## config.mk

```make
export PLATFORM = ihp-sg13g2
export DESIGN_NAME = serial_addsub_ctrl
export DESIGN_NICKNAME = d
export VERILOG_FILES = /design/src/rtl/addsub_pkg.sv /design/src/rtl/addsub_bit.sv /design/src/rtl/serial_addsub_ctrl.sv
export SDC_FILE = /design/constraint.sdc
export NUM_CORES = 1
export LEC_CHECK = 0
export ABC_AREA = 1
export BUFFER_PORTS_ARGS = -buffer_cell sg13g2_buf_2
export CORE_ASPECT_RATIO = 0.8
export CORE_MARGIN = 22
export CORE_UTILIZATION = 55
export CTS_BUF_LIST = sg13g2_buf_4
export DETAILED_ROUTE_END_ITERATION = 7
export GPL_TIMING_DRIVEN = 0
export PLACE_DENSITY = 0.89
export SLEW_MARGIN = 5
export SYNTH_ARGS = -nofsm -noshare
export SYNTH_HDL_FRONTEND = slang
export SYNTH_HIERARCHICAL = 1
export SYNTH_SLANG_ARGS = --single-unit
```

## constraint.sdc

```tcl
create_clock -name CLK -period 1.01 [get_ports CLK]
set_input_delay 0.0505 -clock CLK [delete_from_list [all_inputs] [get_ports CLK]]
set_output_delay 0.0505 -clock CLK [all_outputs]
set_load 0.02 [all_outputs]
```

## src/rtl/addsub_pkg.sv

```systemverilog
// Shared definitions for the bit-serial add/subtract controller:
// FSM state encoding and operation-select encodings.
package addsub_pkg;

  typedef enum logic [1:0] {
    ST_IDLE = 2'd0,
    ST_RUN  = 2'd1,
    ST_FIN  = 2'd2
  } state_t;

  localparam logic SEL_ADD = 1'b1;
  localparam logic SEL_SUB = 1'b0;

endpackage : addsub_pkg

```

## src/rtl/addsub_bit.sv

```systemverilog
// One-bit full adder / full subtractor cell; CIN and COUT carry a
// carry when adding and a borrow when subtracting.
module addsub_bit
  import addsub_pkg::*;
(
  input  logic A,
  input  logic B,
  input  logic CIN,
  input  logic SEL,
  output logic S,
  output logic COUT
);

  // Sum/difference bit is the same XOR for both operations; only the carry differs.
  always_comb begin
    S    = A ^ B ^ CIN;
    COUT = 1'b0;
    case (SEL)
      SEL_ADD: COUT = (A & B) | (CIN & (A ^ B));
      SEL_SUB: COUT = (~A & B) | (CIN & ~(A ^ B));
      default: COUT = 1'b0;
    endcase
  end

endmodule : addsub_bit

```

## src/rtl/serial_addsub_ctrl.sv

```systemverilog
// Bit-serial unsigned adder/subtractor: one bit per clock, LSB first,
// fixed latency of WIDTH cycles from START to the DONE pulse.
module serial_addsub_ctrl
  import addsub_pkg::*;
#(
  parameter int WIDTH = 8
) (
  input  logic             CLK,
  input  logic             RST_N,
  input  logic             START,
  input  logic             SEL,
  input  logic [WIDTH-1:0] A,
  input  logic [WIDTH-1:0] B,
  output logic             BUSY,
  output logic             DONE,
  output logic [WIDTH-1:0] RESULT,
  output logic             CARRY
);

  localparam int CW = $clog2(WIDTH + 1);
  localparam logic [CW-1:0] LAST_CNT = CW'(WIDTH - 1);

  state_t           state_r, state_next_s;
  logic [CW-1:0]    cnt_r;
  logic [WIDTH-1:0] a_r, b_r, sum_r, sum_next_s, result_r;
  logic             sel_r, cy_r, carry_r, busy_r, done_r;
  logic             load_s, step_s, last_s, s_s, cout_s;

  addsub_bit u_cell (
    .A    (a_r[0]),
    .B    (b_r[0]),
    .CIN  (cy_r),
    .SEL  (sel_r),
    .S    (s_s),
    .COUT (cout_s)
  );

  // New bits enter at the MSB so the register holds the result LSB-aligned after WIDTH shifts.
  generate
    if (WIDTH == 1) begin : g_w1
      assign sum_next_s = s_s;
    end else begin : g_wn
      assign sum_next_s = {s_s, sum_r[WIDTH-1:1]};
    end
  endgenerate

  // Next-state and datapath control decode.
  always_comb begin
    state_next_s = state_r;
    load_s       = 1'b0;
    step_s       = 1'b0;
    last_s       = 1'b0;
    case (state_r)
      ST_IDLE, ST_FIN: begin
        if (START) begin
          load_s       = 1'b1;
          state_next_s = ST_RUN;
        end else begin
          state_next_s = ST_IDLE;
        end
      end
      ST_RUN: begin
        step_s = 1'b1;
        if (cnt_r == LAST_CNT) begin
          last_s       = 1'b1;
          state_next_s = ST_FIN;
        end else begin
          state_next_s = ST_RUN;
        end
      end
      default: state_next_s = ST_IDLE;
    endcase
  end

  // State, operand shift registers, counter and registered outputs.
  always_ff @(posedge CLK or negedge RST_N) begin
    if (!RST_N) begin
      state_r  <= ST_IDLE;
      cnt_r    <= '0;
      a_r      <= '0;
      b_r      <= '0;
      sum_r    <= '0;
      sel_r    <= 1'b0;
      cy_r     <= 1'b0;
      result_r <= '0;
      carry_r  <= 1'b0;
      busy_r   <= 1'b0;
      done_r   <= 1'b0;
    end else begin
      state_r <= state_next_s;
      busy_r  <= (state_next_s == ST_RUN);
      done_r  <= (state_next_s == ST_FIN);
      if (load_s) begin
        a_r   <= A;
        b_r   <= B;
        sel_r <= SEL;
        cnt_r <= '0;
        cy_r  <= 1'b0;
        sum_r <= '0;
      end else if (step_s) begin
        a_r   <= a_r >> 1;
        b_r   <= b_r >> 1;
        cnt_r <= cnt_r + CW'(1);
        cy_r  <= cout_s;
        sum_r <= sum_next_s;
      end else begin
        a_r <= a_r;
      end
      if (last_s) begin
        result_r <= sum_next_s;
        carry_r  <= cout_s;
      end else begin
        result_r <= result_r;
      end
    end
  end

  assign BUSY   = busy_r;
  assign DONE   = done_r;
  assign RESULT = result_r;
  assign CARRY  = carry_r;

endmodule : serial_addsub_ctrl

```

## ihp-sg13g2_excerpts/config.mk

```make
# Excerpt of ihp-sg13g2/config.mk
# The design's config.mk overrides what is set with ?=.
export DONT_USE_CELLS += \
sg13g2_lgcp_1 \
sg13g2_sighold \
sg13g2_slgcp_1 \
sg13g2_dfrbp_2
export IO_PLACER_V ?= Metal2
export IO_PLACER_H ?= Metal3
export MIN_ROUTING_LAYER    ?= Metal2
export MAX_ROUTING_LAYER    ?= Metal5
```

## ihp-sg13g2_excerpts/tech.lef

```lef
# Excerpt of ihp-sg13g2/lef/sg13g2_tech.lef
LAYER Metal2
  TYPE ROUTING ;
  DIRECTION VERTICAL ;
  PITCH 0.48 ;
  WIDTH 0.20 ;
END Metal2
LAYER Metal3
  TYPE ROUTING ;
  DIRECTION HORIZONTAL ;
  PITCH 0.42 ;
  WIDTH 0.20 ;
END Metal3
LAYER Metal4
  TYPE ROUTING ;
  DIRECTION VERTICAL ;
  PITCH 0.48 ;
  WIDTH 0.20 ;
END Metal4
LAYER Metal5
  TYPE ROUTING ;
  DIRECTION HORIZONTAL ;
  PITCH 0.42 ;
  WIDTH 0.20 ;
END Metal5
# Excerpt of ihp-sg13g2/lef/sg13g2_stdcell.lef
SITE CoreSite
  CLASS CORE ;
  SIZE 0.48 BY 3.78 ;
END CoreSite
```

## ihp-sg13g2_excerpts/setRC.tcl

```tcl
# Excerpt of ihp-sg13g2/setRC.tcl
# Resistance in kohm and capacitance in pF, per um of wire. Final timing uses extracted values instead.
set_layer_rc -layer Metal2 -resistance 2.53519E-03 -capacitance 1.69121E-04
set_layer_rc -layer Metal3 -resistance 1.54329E-03 -capacitance 1.82832E-04
set_layer_rc -layer Metal4 -resistance 6.31424E-04 -capacitance 1.66454E-04
set_layer_rc -layer Metal5 -resistance 6.84051E-04 -capacitance 8.57431E-05
set_wire_rc -signal -resistance 2.07259E-03 -capacitance 1.73072E-04
set_wire_rc -clock -resistance 2.48603E-03 -capacitance 1.44812E-04
```

## ihp-sg13g2_excerpts/cells.lib

```liberty
/* An excerpt, not the whole library; the values are those that the flow read. It holds, for a
   selection of cell families, the type with the most total area after synthesis of run 1. Some
   cells of the worst setup path after synthesis of run 1 are included. Delay tables are given for
   some arcs of that path, cut to the rows and columns near its slews and loads. The other tables
   are samples, cut to their first index points. Everything else is left out. */
/* ihp-sg13g2/lib/sg13g2_stdcell_typ_1p20V_25C.lib */
library (sg13g2_stdcell_typ_1p20V_25C) {
  delay_model : table_lookup;
  capacitive_load_unit (1,pf);
  leakage_power_unit : "1pW";
  time_unit : "1ns";
  voltage_unit : "1V";
  input_threshold_pct_fall : 50;
  input_threshold_pct_rise : 50;
  nom_temperature : 25;
  nom_voltage : 1.2;
  output_threshold_pct_fall : 50;
  output_threshold_pct_rise : 50;
  slew_lower_threshold_pct_fall : 20;
  slew_lower_threshold_pct_rise : 20;
  slew_upper_threshold_pct_fall : 80;
  slew_upper_threshold_pct_rise : 80;
  operating_conditions (sg13g2_stdcell_typ_1p20V_25C) {
    process : 1;
    temperature : 25;
    voltage : 1.2;
  }
  power_lut_template (POWER_7x7ds1) {
    variable_1 : input_transition_time;
    variable_2 : total_output_net_capacitance;
  }
  lu_table_template (TIMING_DELAY_7x7ds1) {
    variable_1 : input_net_transition;
    variable_2 : total_output_net_capacitance;
  }
  power_lut_template (passive_POWER_7x1ds1) {
    variable_1 : input_transition_time;
  }
  cell (sg13g2_a21oi_1) {
    area : 9.072;
    cell_leakage_power : 114.477;
    pin (Y) {
      direction : "output";
      function : "!((A1*A2)+B1)";
    }
    pin (A1) {
      direction : "input";
      capacitance : 0.00301392;
    }
    pin (A2) {
      direction : "input";
      capacitance : 0.00304949;
    }
    pin (B1) {
      direction : "input";
      capacitance : 0.00287829;
    }
  }
  cell (sg13g2_buf_8) {
    area : 23.5872;
    cell_leakage_power : 692.69;
    pin (X) {
      direction : "output";
      function : "A";
      timing () {
        related_pin : "A";
        timing_sense : positive_unate;
        timing_type : combinational;
        cell_fall (TIMING_DELAY_7x7ds1) {
          index_1 ("0.0186, 0.0966");
          index_2 ("0.001, 0.1872");
          values ( \
            "0.0630408, 0.128584", \
            "0.100198, 0.166951" \
          );
        }
      }
    }
    pin (A) {
      direction : "input";
      capacitance : 0.00856578;
    }
  }
  cell (sg13g2_dfrbpq_1) {
    area : 48.9888;
    cell_leakage_power : 510.516;
    pin (Q) {
      direction : "output";
      function : "IQ";
      timing () {
        related_pin : "CLK";
        timing_sense : non_unate;
        timing_type : rising_edge;
        cell_rise (TIMING_DELAY_7x7ds1) {
          index_1 ("0.0186, 0.0966, 0.174");
          index_2 ("0.0234, 0.039, 0.0648");
          values ( \
            "0.221556, 0.264872, 0.336742", \
            "0.259702, 0.303134, 0.374646", \
            "0.28525, 0.328671, 0.400172" \
          );
        }
      }
    }
    pin (CLK) {
      direction : "input";
      capacitance : 0.00276968;
      internal_power () {
        rise_power (passive_POWER_7x1ds1) {
          index_1 ("0.0186, 0.0966, 0.174");
          values ( \
            "0.0110468, 0.0106605, 0.0106869" \
          );
        }
      }
    }
    pin (D) {
      direction : "input";
      capacitance : 0.00141962;
    }
    pin (RESET_B) {
      direction : "input";
      capacitance : 0.00508666;
    }
    ff (IQ,IQN) {
      clear : "RESET_B'";
      clocked_on : "CLK";
      next_state : "D";
    }
  }
  cell (sg13g2_nand2_1) {
    area : 7.2576;
    cell_leakage_power : 81.2456;
    pin (Y) {
      direction : "output";
      function : "!(A*B)";
      timing () {
        related_pin : "A";
        timing_sense : negative_unate;
        timing_type : combinational;
        cell_fall (TIMING_DELAY_7x7ds1) {
          index_1 ("0.0186, 0.0966, 0.174");
          index_2 ("0.001, 0.0234, 0.039");
          values ( \
            "0.0301493, 0.124142, 0.187883", \
            "0.0529312, 0.165599, 0.230177", \
            "0.0657727, 0.201198, 0.27019" \
          );
        }
      }
      internal_power () {
        related_pin : "B";
        rise_power (POWER_7x7ds1) {
          index_1 ("0.0186, 0.0966");
          index_2 ("0.001, 0.0234");
          values ( \
            "0.00191815, 0.00206323", \
            "0.00176814, 0.00192937" \
          );
        }
      }
    }
    pin (A) {
      direction : "input";
      capacitance : 0.00288593;
    }
    pin (B) {
      direction : "input";
      capacitance : 0.00297812;
    }
  }
  cell (sg13g2_nand2_2) {
    area : 10.8864;
    pin (Y) {
      direction : "output";
      function : "!(A*B)";
      timing () {
        related_pin : "A";
        timing_sense : negative_unate;
        timing_type : combinational;
        cell_rise (TIMING_DELAY_7x7ds1) {
          index_1 ("0.0186, 0.0966");
          index_2 ("0.001, 0.0468");
          values ( \
            "0.0204448, 0.0866931", \
            "0.0389719, 0.129352" \
          );
        }
        cell_fall (TIMING_DELAY_7x7ds1) {
          index_1 ("0.0186, 0.0966");
          index_2 ("0.001, 0.0468");
          values ( \
            "0.027759, 0.128487", \
            "0.0486642, 0.169885" \
          );
        }
      }
      timing () {
        related_pin : "B";
        timing_sense : negative_unate;
        timing_type : combinational;
        cell_fall (TIMING_DELAY_7x7ds1) {
          index_1 ("0.0966, 0.174");
          index_2 ("0.001, 0.0468");
          values ( \
            "0.0573555, 0.170153", \
            "0.0707263, 0.201703" \
          );
        }
      }
    }
    pin (A) {
      direction : "input";
      capacitance : 0.00559162;
    }
    pin (B) {
      direction : "input";
      capacitance : 0.00571313;
    }
  }
  cell (sg13g2_nor2_2) {
    area : 10.8864;
    pin (Y) {
      direction : "output";
      function : "!(A+B)";
      timing () {
        related_pin : "B";
        timing_sense : negative_unate;
        timing_type : combinational;
        cell_rise (TIMING_DELAY_7x7ds1) {
          index_1 ("0.0186, 0.0966, 0.174, 0.3294");
          index_2 ("0.001, 0.0234");
          values ( \
            "0.0310609, 0.0993172", \
            "0.0515849, 0.133242", \
            "0.062146, 0.161613", \
            "0.0767924, 0.204997" \
          );
        }
      }
    }
    pin (A) {
      direction : "input";
      capacitance : 0.00580332;
    }
    pin (B) {
      direction : "input";
      capacitance : 0.00560432;
    }
  }
  cell (sg13g2_o21ai_1) {
    area : 9.072;
    cell_leakage_power : 126.64;
    pin (Y) {
      direction : "output";
      function : "!((A1+A2)*B1)";
    }
    pin (A1) {
      direction : "input";
      capacitance : 0.00337155;
    }
    pin (A2) {
      direction : "input";
      capacitance : 0.0033406;
    }
    pin (B1) {
      direction : "input";
      capacitance : 0.00320963;
    }
  }
}
```

Use of the excerpt's cells after synthesis of run 1

Instances and area:

| cell type                     | number | area (µm²) |
|---|---|---|
| dfrbpq_1                      | 40     | 1959.6 |
| nand2_1                       | 50     | 362.9 |
| o21ai_1                       | 20     | 181.4 |
| nand2_2                       | 13     | 141.5 |
| a21oi_1                       | 14     | 127.0 |
| buf_8                         | 5      | 117.9 |
| nor2_2                        | 3      | 32.7 |
| types not in the excerpt (11) | 51     | 417.2 |
| total                         | 196    | 3340.2 |

Cell delays on the worst setup path before layout of run 1

Ideal clock, no wire load.

Path kind: register to register
Clock arrival at the launching flip-flop: 0.0000 ns

Arc by arc:

| cell type | pins     | transitions  | input transition (ns) | fanout | output load (pF) | arc delay (ns) | arrival at the output (ns) |
|---|---|---|---|---|---|---|---|
| dfrbpq_1  | CLK to Q | rise to rise | 0.0000                | 3      | 0.0317           | 0.2356         | 0.2356 |
| nand2_2   | B to Y   | rise to fall | 0.1365                | 9      | 0.0330           | 0.1496         | 0.3852 |
| nor2_2    | B to Y   | fall to rise | 0.1170                | 2      | 0.0144           | 0.1060         | 0.4912 |
| nand2_2   | A to Y   | rise to fall | 0.0911                | 2      | 0.0113           | 0.0740         | 0.5652 |
| buf_8     | A to X   | fall to fall | 0.0602                | 10     | 0.0497           | 0.1002         | 0.6654 |
| nand2_2   | A to Y   | fall to rise | 0.0352                | 1      | 0.0029           | 0.0274         | 0.6928 |
| nand2_1   | A to Y   | rise to fall | 0.0326                | 1      | 0.0014           | 0.0361         | 0.7289 |

Arrival: 0.7289 ns
Required time: 0.8908 ns
Setup slack: 0.1619 ns

==> run_results.csv, run 1 <==
group,metric,value,unit
final_layout,final_util,67.8,%
clocking,root_buffer,"buf_4",
place,portBuffers,30,
clocking,cts_buffer_depth,2,
clocking,clkTransAtPathRegs,0.04,ns
yosys,ys_types,18,
timing,slew_viol_final,0,
final_layout,layout_common_cells,"nand2_1 (49), dfrbpq_1 (38), buf_2 (36)",
critical_path,crit_start,"DONE",
timing,setup_viol,0,
floorplanning,initial_utilization,56.5,%
pwr,power_switching,1.69,mW
yosys,syn-cell-area,3340,µm²
critical_path,crit_slowest_cell,"dfrbpq_2",
clocking,cts_tree,"done",
clocking,clkLatencyLatePin,0.22,ns
critical_path,worst_path_largest_cell_delay,0.20,ns
timing,skew,0.00548,ns
critical_path,worstPathMaxFanout,8,
global_route,overflow,0,
outcome,outcome,"finished clean",
timing,max-slew-margin-rel,90.2,%
floorplanning,boundaryPins,31,
pwr,p_per_area,1510,nW/µm²
timing,rsz0062_at_grt,"no",
clocking,htreeDepth,3,
yosys,ys_seq_area_share,58.7,%
yosys,synth_area_per_cell,17.0,µm²
critical_path,required,1.12,ns
floorplanning,die_area,14900,µm²
floorplanning,core-area,5910,µm²
critical_path,start_kind,"register",
floorplanning,fp.dieW,131,µm
pwr,p_total,6.06,mW
drt,drtIter0Drc,79,
flow_run,maxCapViolCount,0,
final_layout,final_common_cell,"nand2_1",
floorplanning,taps,0,
hold_path,hold_class,"primary input to register",
drt,dr_total_vias,1456,
floorplanning,fp-row-count,18,
yosys,synthCells,196,
drt,detail_route.wl_per_cell,22.7,µm
yosys,ys_seq_elements,40,
critical_path,cp.arrival,1.05,ns
pwr,p_leak,143,nW
drt,routed_via_density,5.62,
global_route,antenna_found_initial,0,
pwr,pwr-share-seq,57.1,%
timing,post-route-min-period,0.944,ns
timing,hold_slack,0.0140,ns
global_route,grt_max_degree,9,
drt,wl,5.88,mm
critical_path,path_cells,"inv_4 -> nand2_2 -> buf_8 -> nor2_2 -> nand2_2 -> buf_8 -> buf_4 -> nand2_2 -> nand2_1",
drt,drtAntennaViolNets,0,
critical_path,path_class,"register to register",
pwr,ir_drop,23000,µV
global_route,track_usage,5.92,%
timing,hold_viol,0,
place,place_congestion,0.507,
final_layout,drive_above_1_share,29.7,%
clocking,cts_made_buffers,9,
yosys,ys_warn_count,4,
critical_path,endpoint_kind,"register",
global_route,grt_pass1_wl,9.50,mm
timing,drv_fanout,0,
drt,drc_errors,0,
critical_path,cp_common_cell,"nand2_2",
pwr,swShare,27.8,%
clocking,clock-sinks,40,
critical_path,r2r-start,"DONE",
drt,first_pass_iters,4,
critical_path,crit_family,"buffers and inverters",
critical_path,crit_buf_inv,4,
global_route,grt_pass1_vias,1551,
yosys,syn-num-nets,216,
floorplanning,dieHeight,114,µm
pwr,combPwrFrac,32.2,%
pwr,p_int,4.37,mW
final_layout,fin_nets,281,
timing,worst_pin_slew,0.246,ns
final_layout,antennaDiodeCount,0,
pwr,pwr-share-clk,10.7,%
final_layout,syn2layout_area_growth,19.9,%
hold_path,hp-start,"B[3]",
timing,fin_crit_sh,93.5,%
place,place_hpwl,4.52,mm
timing,max_freq,1.06,GHz
[area by class of cell]
class	instances	area, µm²
Clock buffer	9	131
Buffer	7	136
Timing Repair Buffer	54	528
Inverter	17	107
Multi-Input combinational cell	132	1140
Fill cell	303	1910
Sequential cell	40	1960
[layer usage]
metal / routed length, µm / GRT usage [%] / vias to the layer above
Metal1: - / - / 791
Metal5: 0 / 0 / -
Metal4: 141 / 0.131 / 0
Metal2: 3050 / 14.1 / 633
Metal3: 2690 / 10.0 / 32
[cells by family (layout without fill, tap and decap cells)]
logic type                Yosys count  after routing  share of synthesized area, %
and+or+nand+nor                    93             93                          22.8
AOI/OAI and AO/OA                  36             36                          9.88
xor gates and xnor gates            2              2                         0.869
buffers and inverters              24             87                          7.28
muxes                               1              1                         0.543
DFF                                40             40                          58.7
[registers in the layout (all words and copies together) (netlist names)]
| register | count |
|---|---|
| BUSY | 1 |
| CARRY | 1 |
| DONE | 1 |
| RESULT | 8 |
| a_r | 8 |
| b_r | 8 |
| cnt_r | 4 |
| cy_r | 1 |
| sel_r | 1 |
| sum_r | 7 |
[path summary, 6_finish.rpt]
| path | to | slack, ns | depth (start not counted) |
|---|---|---|---|
| worst max-delay path | RESULT[5] | 0.07 | 9 |
| worst min-delay path | b_r[3] | 0.01 | 3 |
| worst max register to register | RESULT[5] | 0.07 | 9 |
| worst min register to register | RESULT[4] | 0.29 | 2 |
| max in group asynchronous | b_r[6] | 0.50 | 3 |
| min in group asynchronous | sum_r[7] | 0.18 | 2 |
[power by group through the flow]
stage / clock [mW] / combinational [mW] / sequential (mW)
6_report: 0.651 / 1.95 / 3.46
3_3_place_gp: 0 / 1.67 / 3.44
4_1_cts: 0.675 / 1.90 / 3.46
5_1_grt: 0.733 / 2.19 / 3.52
2_1_floorplan: 0 / 1.16 / 3.51
3_5_place_dp: 0 / 1.82 / 3.48
[synth_stat cells]
| cell type | number | area share, % |
|---|---|---|
| buf_8 | 5 | 3.5 |
| nand2_1 | 50 | 11 |
| xnor2_1 | 2 | 0.87 |
| a21oi_1 | 14 | 3.8 |
| mux2_1 | 1 | 0.54 |
| nand3_1 | 13 | 3.5 |
| a22oi_1 | 2 | 0.65 |
| nor2_1 | 12 | 2.6 |
| inv_4 | 2 | 0.65 |
| nor2b_1 | 1 | 0.27 |
| nand2_2 | 13 | 4.2 |
| nor3_1 | 1 | 0.27 |
| o21ai_1 | 20 | 5.4 |
| dfrbpq_1 | 40 | 59 |
| inv_2 | 2 | 0.43 |
| buf_2 | 2 | 0.54 |
| inv_1 | 13 | 2.1 |
| nor2_2 | 3 | 0.98 |
[worst reg2reg max path, stage by stage, from the launching register on]
cell	delay (ns)
dfrbpq_2	0.20
inv_4	0.03
nand2_2	0.06
buf_8	0.10
nor2_2	0.09
nand2_2	0.08
buf_8	0.09
buf_4	0.10
nand2_2	0.03
nand2_1	0.05
[through the flow]
stage                     setup WS (ns)  setup TNS (ns)  area [µm²]  cells
final                            0.0656               0        4010    259
after global routing            0.00309               0        4010    259
after global placement            0.122               0        3610    226
after floorplan                   0.162               0        3340    196
after detailed placement         -0.238           -4.50        3720    241
after CTS                       0.00211               0        3960    256
[repair_timing]
action,4_1_cts,5_1_grt
hold buffers,4,0
pin swaps,1,2
setup buffers,2,3
hold endpoints to repair,4,0
endpoints found under the setup margin,31,30
gates cloned,0,0
gates resized for setup,10,6
(Power assumes the default switching activity.)
==> inputs of run 2 (changes only) <==
--- a/config.mk
+++ b/config.mk
@@ -6,6 +6,7 @@
 export NUM_CORES = 1
 export LEC_CHECK = 0
 export ABC_AREA = 1
+export ABC_CLOCK_PERIOD_IN_PS = 1010
 export BUFFER_PORTS_ARGS = -buffer_cell sg13g2_buf_2
 export CORE_ASPECT_RATIO = 0.8
 export CORE_MARGIN = 22
==> constraint.sdc (replaced) <==
create_clock -name CLK -period 1.01 [get_ports CLK]
set_input_delay 0.101 -clock CLK [delete_from_list [all_inputs] [get_ports CLK]]
set_output_delay 0.101 -clock CLK [all_outputs]
set_load 0.02 [all_outputs]
==> run 2 against run 1 <==
  * First-iteration DRC count shrank 11%
  * Worst setup slack gained 0.00091 ns
  * Clock power is essentially flat
  * Critical path type unchanged
  * Flip-flop and latch count is the same
  * Utilization shrank 1.1 points
  * Combinational power is essentially flat
  * Clock skew grew 0.00055 ns
  * Cell count shrank 1.5%
  * Hold slack gained 0.024 ns
  * Design area shrank 1.6%
==> run_results.csv, run 2 (synthesis results as in run 1) <==
group,metric,value,unit
outcome,outcome,"finished clean",
timing,rsz0062_at_grt,"no",
final_layout,drive_above_1_share,30.2,%
place,place_hpwl,4.52,mm
critical_path,endpoint_kind,"register",
global_route,antenna_found_initial,0,
final_layout,regArea,1960,µm²
timing,skew,0.00603,ns
critical_path,path_class,"register to register",
global_route,grt_pass1_vias,1551,
clocking,clkTransAtPathRegs,0.04,ns
global_route,track_usage,5.88,%
timing,max_freq,1.06,GHz
global_route,overflow,0,
drt,dr_total_vias,1442,
floorplanning,taps,0,
pwr,ir_drop,17800,µV
timing,worst_pin_slew,0.246,ns
timing,post-route-min-period,0.943,ns
critical_path,path_cells,"inv_4 -> nand2_2 -> buf_8 -> nor2_2 -> nand2_2 -> buf_8 -> buf_4 -> nand2_2 -> nand2_1",
final_layout,fillers,311,
timing,max-slew-margin-rel,90.2,%
clocking,root_buffer,"buf_4",
timing,setup_viol,0,
place,place_congestion,0.507,
pwr,power_switching,1.69,mW
global_route,grt_pass1_wl,9.42,mm
floorplanning,die_area,14900,µm²
timing,setup_tns,0,ns
pwr,p_int,4.37,mW
drt,detail_route.wl_per_cell,22.9,µm
clocking,cts_tree,"done",
critical_path,worst_path_largest_cell_delay,0.20,ns
pwr,combPwrFrac,32.1,%
floorplanning,fp.dieW,131,µm
clocking,htreeDepth,3,
critical_path,cp.arrival,1.05,ns
drt,drtAntennaViolNets,0,
critical_path,worstPathMaxFanout,8,
critical_path,crit_start,"DONE",
clocking,clock-sinks,40,
pwr,p_per_area,1540,nW/µm²
drt,drc_errors,0,
final_layout,syn2layout_area_growth,18.0,%
final_layout,multi_input_area,1140,µm²
flow_run,maxCapViolCount,0,
timing,drv_fanout,0,
critical_path,start_kind,"register",
final_layout,final_util,66.7,%
clocking,clkLatencyLatePin,0.22,ns
critical_path,r2r-start,"DONE",
timing,hold_viol,0,
critical_path,crit_slowest_cell,"dfrbpq_2",
hold_path,hp-start,"A[7]",
final_layout,final_common_cell,"nand2_1",
floorplanning,initial_utilization,56.5,%
floorplanning,core-area,5910,µm²
floorplanning,dieHeight,114,µm
drt,drtIter0Drc,70,
drt,routed_via_density,5.65,
floorplanning,boundaryPins,31,
critical_path,cp_common_cell,"nand2_2",
drt,first_pass_iters,4,
timing,slew_viol_final,0,
place,portBuffers,30,
pwr,pwr-share-seq,57.2,%
floorplanning,fp-row-count,18,
pwr,pwr-share-clk,10.8,%
pwr,swShare,27.9,%
final_layout,antennaDiodeCount,0,
final_layout,layout_common_cells,"nand2_1 (49), dfrbpq_1 (38), buf_2 (36)",
clocking,cts_made_buffers,9,
timing,fin_crit_sh,93.4,%
global_route,grt_max_degree,9,
pwr,p_leak,145,nW
clocking,cts_buffer_depth,2,
critical_path,required,1.12,ns
drt,wl,5.85,mm
hold_path,hold_class,"primary input to register",
final_layout,fin_nets,277,
[run 2: final cells by class]
| type | instances | share of cell area [%] |
|---|---|---|
| sequential | 40 | 49.8 |
| multi-input combinational | 132 | 29.0 |
| timing repair buffer | 50 | 11.7 |
| buffer | 7 | 3.45 |
| inverter | 17 | 2.72 |
| clock buffer | 9 | 3.31 |
[run 2: power groups by stage]
stage          clock network, mW  registers, mW  logic [mW]
2_1_floorplan                  0           3.51        1.16
3_3_place_gp                   0           3.44        1.67
3_5_place_dp                   0           3.48        1.82
4_1_cts                    0.675           3.46        1.89
5_1_grt                    0.733           3.52        2.18
6_report                   0.651           3.46        1.94
[run 2: critical path, delay by kind of cell, from the launching register on]
kind | cells | cell delay (ns)
flip-flops | 1 | 0.20
AND/OR/NAND/NOR | 5 | 0.31
buffers and inverters | 4 | 0.32
[run 2: per-layer routing]
layer   GRT usage [%]  vias up  routed length, µm
Metal1              -      782                  -
Metal2           13.9      630               3030
Metal3           10.0       30               2690
Metal4          0.131        0                131
Metal5              0        -                  0
[run 2: stage by stage]
| stage | std cells | power [mW] | instance area [µm²] | setup WS, ns | hold WS [ns] |
|---|---|---|---|---|---|
| after detailed placement | 241 | 5.30 | 3720 | -0.238 | 0.268 |
| after floorplan | 196 | 4.67 | 3340 | 0.162 | 0.198 |
| after CTS | 252 | 6.02 | 3890 | 0.00211 | 0.0278 |
| final | 255 | 6.05 | 3940 | 0.0666 | 0.0382 |
| after global placement | 226 | 5.11 | 3610 | 0.122 | 0.265 |
| after global routing | 255 | 6.43 | 3940 | 0.00309 | 0.0169 |
[run 2: path summary, 6_finish.rpt]
kind / slack [ns] / to / depth (start not counted)
min: 0.04 / a_r[7] / 3
min reg2reg: 0.29 / RESULT[4] / 2
max reg2reg: 0.07 / RESULT[5] / 9
min in group asynchronous: 0.23 / sum_r[7] / 2
max: 0.07 / RESULT[5] / 9
max in group asynchronous: 0.45 / b_r[6] / 3
[run 2: timing repair]
item / in CTS / in global routing
setup endpoints to repair: 31 / 30
setup buffers: 2 / 3
hold buffers: 0 / 0
resized for setup: 10 / 6
pin swaps: 1 / 2
==> inputs of run 3 (changes only) <==
--- a/config.mk
+++ b/config.mk
@@ -15,6 +15,7 @@
 export DETAILED_ROUTE_END_ITERATION = 7
 export GPL_TIMING_DRIVEN = 0
 export PLACE_DENSITY = 0.89
+export SETUP_SLACK_MARGIN = 0.1
 export SLEW_MARGIN = 5
 export SYNTH_ARGS = -nofsm -noshare
 export SYNTH_HDL_FRONTEND = slang
==> run 3 against run 2 <==
  * Hold slack got worse by 0.00074 ns
  * Critical path depth unchanged
  * First-iteration DRC count increased by 10%
  * Utilization increased by 5.3 points
  * Design area increased by 7.9%
  * Flip-flop and latch count unchanged
  * Routed wire length increased by 7.6%
  * Clock-buffer cell count unchanged
  * Non-clock buffer count increased by 14
  * Sequential share of layout area decreased by 3.7 points
  * Global-route usage increased by 0.14 points
  * Register-to-register slack improved by 0.03 ns
==> run_results.csv, run 3 (synthesis results as in run 1) <==
group,metric,value,unit
floorplanning,fp-row-count,18,
timing,setup_viol,0,
global_route,grt_pass1_wl,9.68,mm
pwr,swShare,28.5,%
final_layout,antennaDiodeCount,0,
pwr,p_per_area,1550,nW/µm²
place,placedCellCount,241,
global_route,grt_max_degree,9,
flow_run,maxCapViolCount,0,
drt,drtIter0Drc,77,
global_route,overflow,0,
pwr,combPwrFrac,37.2,%
final_layout,final_area,4250,µm²
critical_path,endpoint_kind,"register",
hold_path,hold_class,"primary input to register",
drt,wl,6.29,mm
drt,detail_route.wl_per_cell,23.4,µm
critical_path,path_cells,"inv_4 -> nand2_2 -> buf_8 -> nand2_2 -> buf_1 -> buf_1 -> buf_1 -> a21oi_2 -> nor2_2",
clocking,cts_hold_buf,0,
timing,worst_pin_slew,0.244,ns
global_route,grt_pass1_vias,1589,
pwr,ir_drop,17700,µV
timing,max-slew-margin-rel,90.3,%
timing,hold_slack,0.0374,ns
drt,first_pass_iters,4,
clocking,clock-sinks,40,
drt,dr_total_vias,1500,
pwr,p_leak,135,nW
critical_path,worstPathMaxFanout,4,
place,place_congestion,0.507,
global_route,track_usage,6.03,%
drt,routed_via_density,5.58,
timing,max_freq,1.09,GHz
clocking,htreeDepth,3,
critical_path,path_class,"register to register",
final_layout,layoutNonFillerInstCount,269,
floorplanning,die_area,14900,µm²
timing,post-route-min-period,0.916,ns
clocking,clkTransAtPathRegs,0.04,ns
drt,drc_errors,0,
outcome,outcome,"finished clean",
clocking,cts_tree,"done",
clocking,root_buffer,"buf_4",
timing,skew,0.00596,ns
final_layout,syn2layout_area_growth,27.3,%
timing,drv_fanout,0,
drt,routed-wl-metal4,83,µm
critical_path,r2r_cells,9,
critical_path,required,1.11,ns
critical_path,cp_common_cell,"buf_1",
hold_path,hold_path_depth,3,
place,portBuffers,30,
critical_path,cp.arrival,1.01,ns
pwr,p_total,6.58,mW
pwr,p_int,4.70,mW
timing,hold_viol,0,
critical_path,crit_slowest_cell,"dfrbpq_2",
floorplanning,initial_utilization,56.5,%
critical_path,worst_path_largest_cell_delay,0.20,ns
pwr,power_switching,1.88,mW
floorplanning,core-area,5910,µm²
timing,slew_viol_final,0,
clocking,clkLatencyLatePin,0.23,ns
floorplanning,dieHeight,114,µm
floorplanning,boundaryPins,31,
critical_path,start_kind,"register",
drt,drtAntennaViolNets,0,
global_route,antenna_found_initial,0,
pwr,pwr-share-clk,9.9,%
clocking,cts_made_buffers,9,
floorplanning,fp.dieW,131,µm
floorplanning,taps,0,
final_layout,final_util,71.9,%
drt,dr_wl_metal3,2.77,mm
drt,wl_metal2,3.43,mm
place,place_hpwl,4.52,mm
pwr,pwr-share-seq,52.9,%
final_layout,layout_common_cells,"dfrbpq_1 (38), buf_2 (36), nand2_1 (36)",
timing,fin_crit_sh,90.7,%
final_layout,drive_above_1_share,36.1,%
clocking,cts_buffer_depth,2,
final_layout,final_common_cell,"dfrbpq_1",
timing,rsz0062_at_grt,"yes",
final_layout,fin_nets,291,
place,dpl_cell_area,3720,µm²
## run 3: final cells by class
cell class                 count  area [µm²]
fill                         278        1660
buffer                         7         136
sequential                    40        1960
clock buffer                   9         131
inverter                      17         112
multi-input combinational    132        1200
timing repair buffer          64         713
## run 3: timing repair
item / CTS / global route
endpoints found under the setup margin: 40 / 23
gates resized for setup: 21 / 27
setup buffers: 12 / 7
pin swaps: 4 / 8
## run 3: power by group through the flow
stage	Clock, mW	Combinational (mW)	Sequential, mW
6_report	0.654	2.44	3.48
5_1_grt	0.733	2.68	3.54
4_1_cts	0.675	2.07	3.46
3_5_place_dp	0	1.82	3.48
3_3_place_gp	0	1.67	3.44
2_1_floorplan	0	1.16	3.51
## run 3: layer usage
metal | global-route usage, % | share of wire (%)
Metal2 | 14.6 | 55
Metal3 | 10.1 | 44
Metal4 | 0.0328 | 1.3
Metal5 | 0 | 0
## run 3: critical path, delay by kind of cell (launching register included)
| kind | cells | cell delay [ns] |
|---|---|---|
| flops | 1 | 0.20 |
| compound gates | 1 | 0.06 |
| simple gates | 3 | 0.20 |
| buf+inv | 5 | 0.33 |
## run 3: per-stage QoR
stage | setup WS [ns] | setup TNS (ns)
finish | 0.0944 | 0
CTS | 0.101 | 0
detailed placement | -0.238 | -4.50
global route | 0.0573 | 0
global placement | 0.122 | 0
floorplan | 0.162 | 0
## run 3: final timing paths
kind | to | start | slack, ns
setup reg to reg | cnt_r[1] | DONE | 0.09
min in group asynchronous | sum_r[7] | RST_N | 0.24
max in group asynchronous | b_r[6] | RST_N | 0.45
setup / recovery | cnt_r[1] | DONE | 0.09
hold / removal | a_r[7] | A[7] | 0.04
hold reg to reg | RESULT[1] | RESULT[1] | 0.28
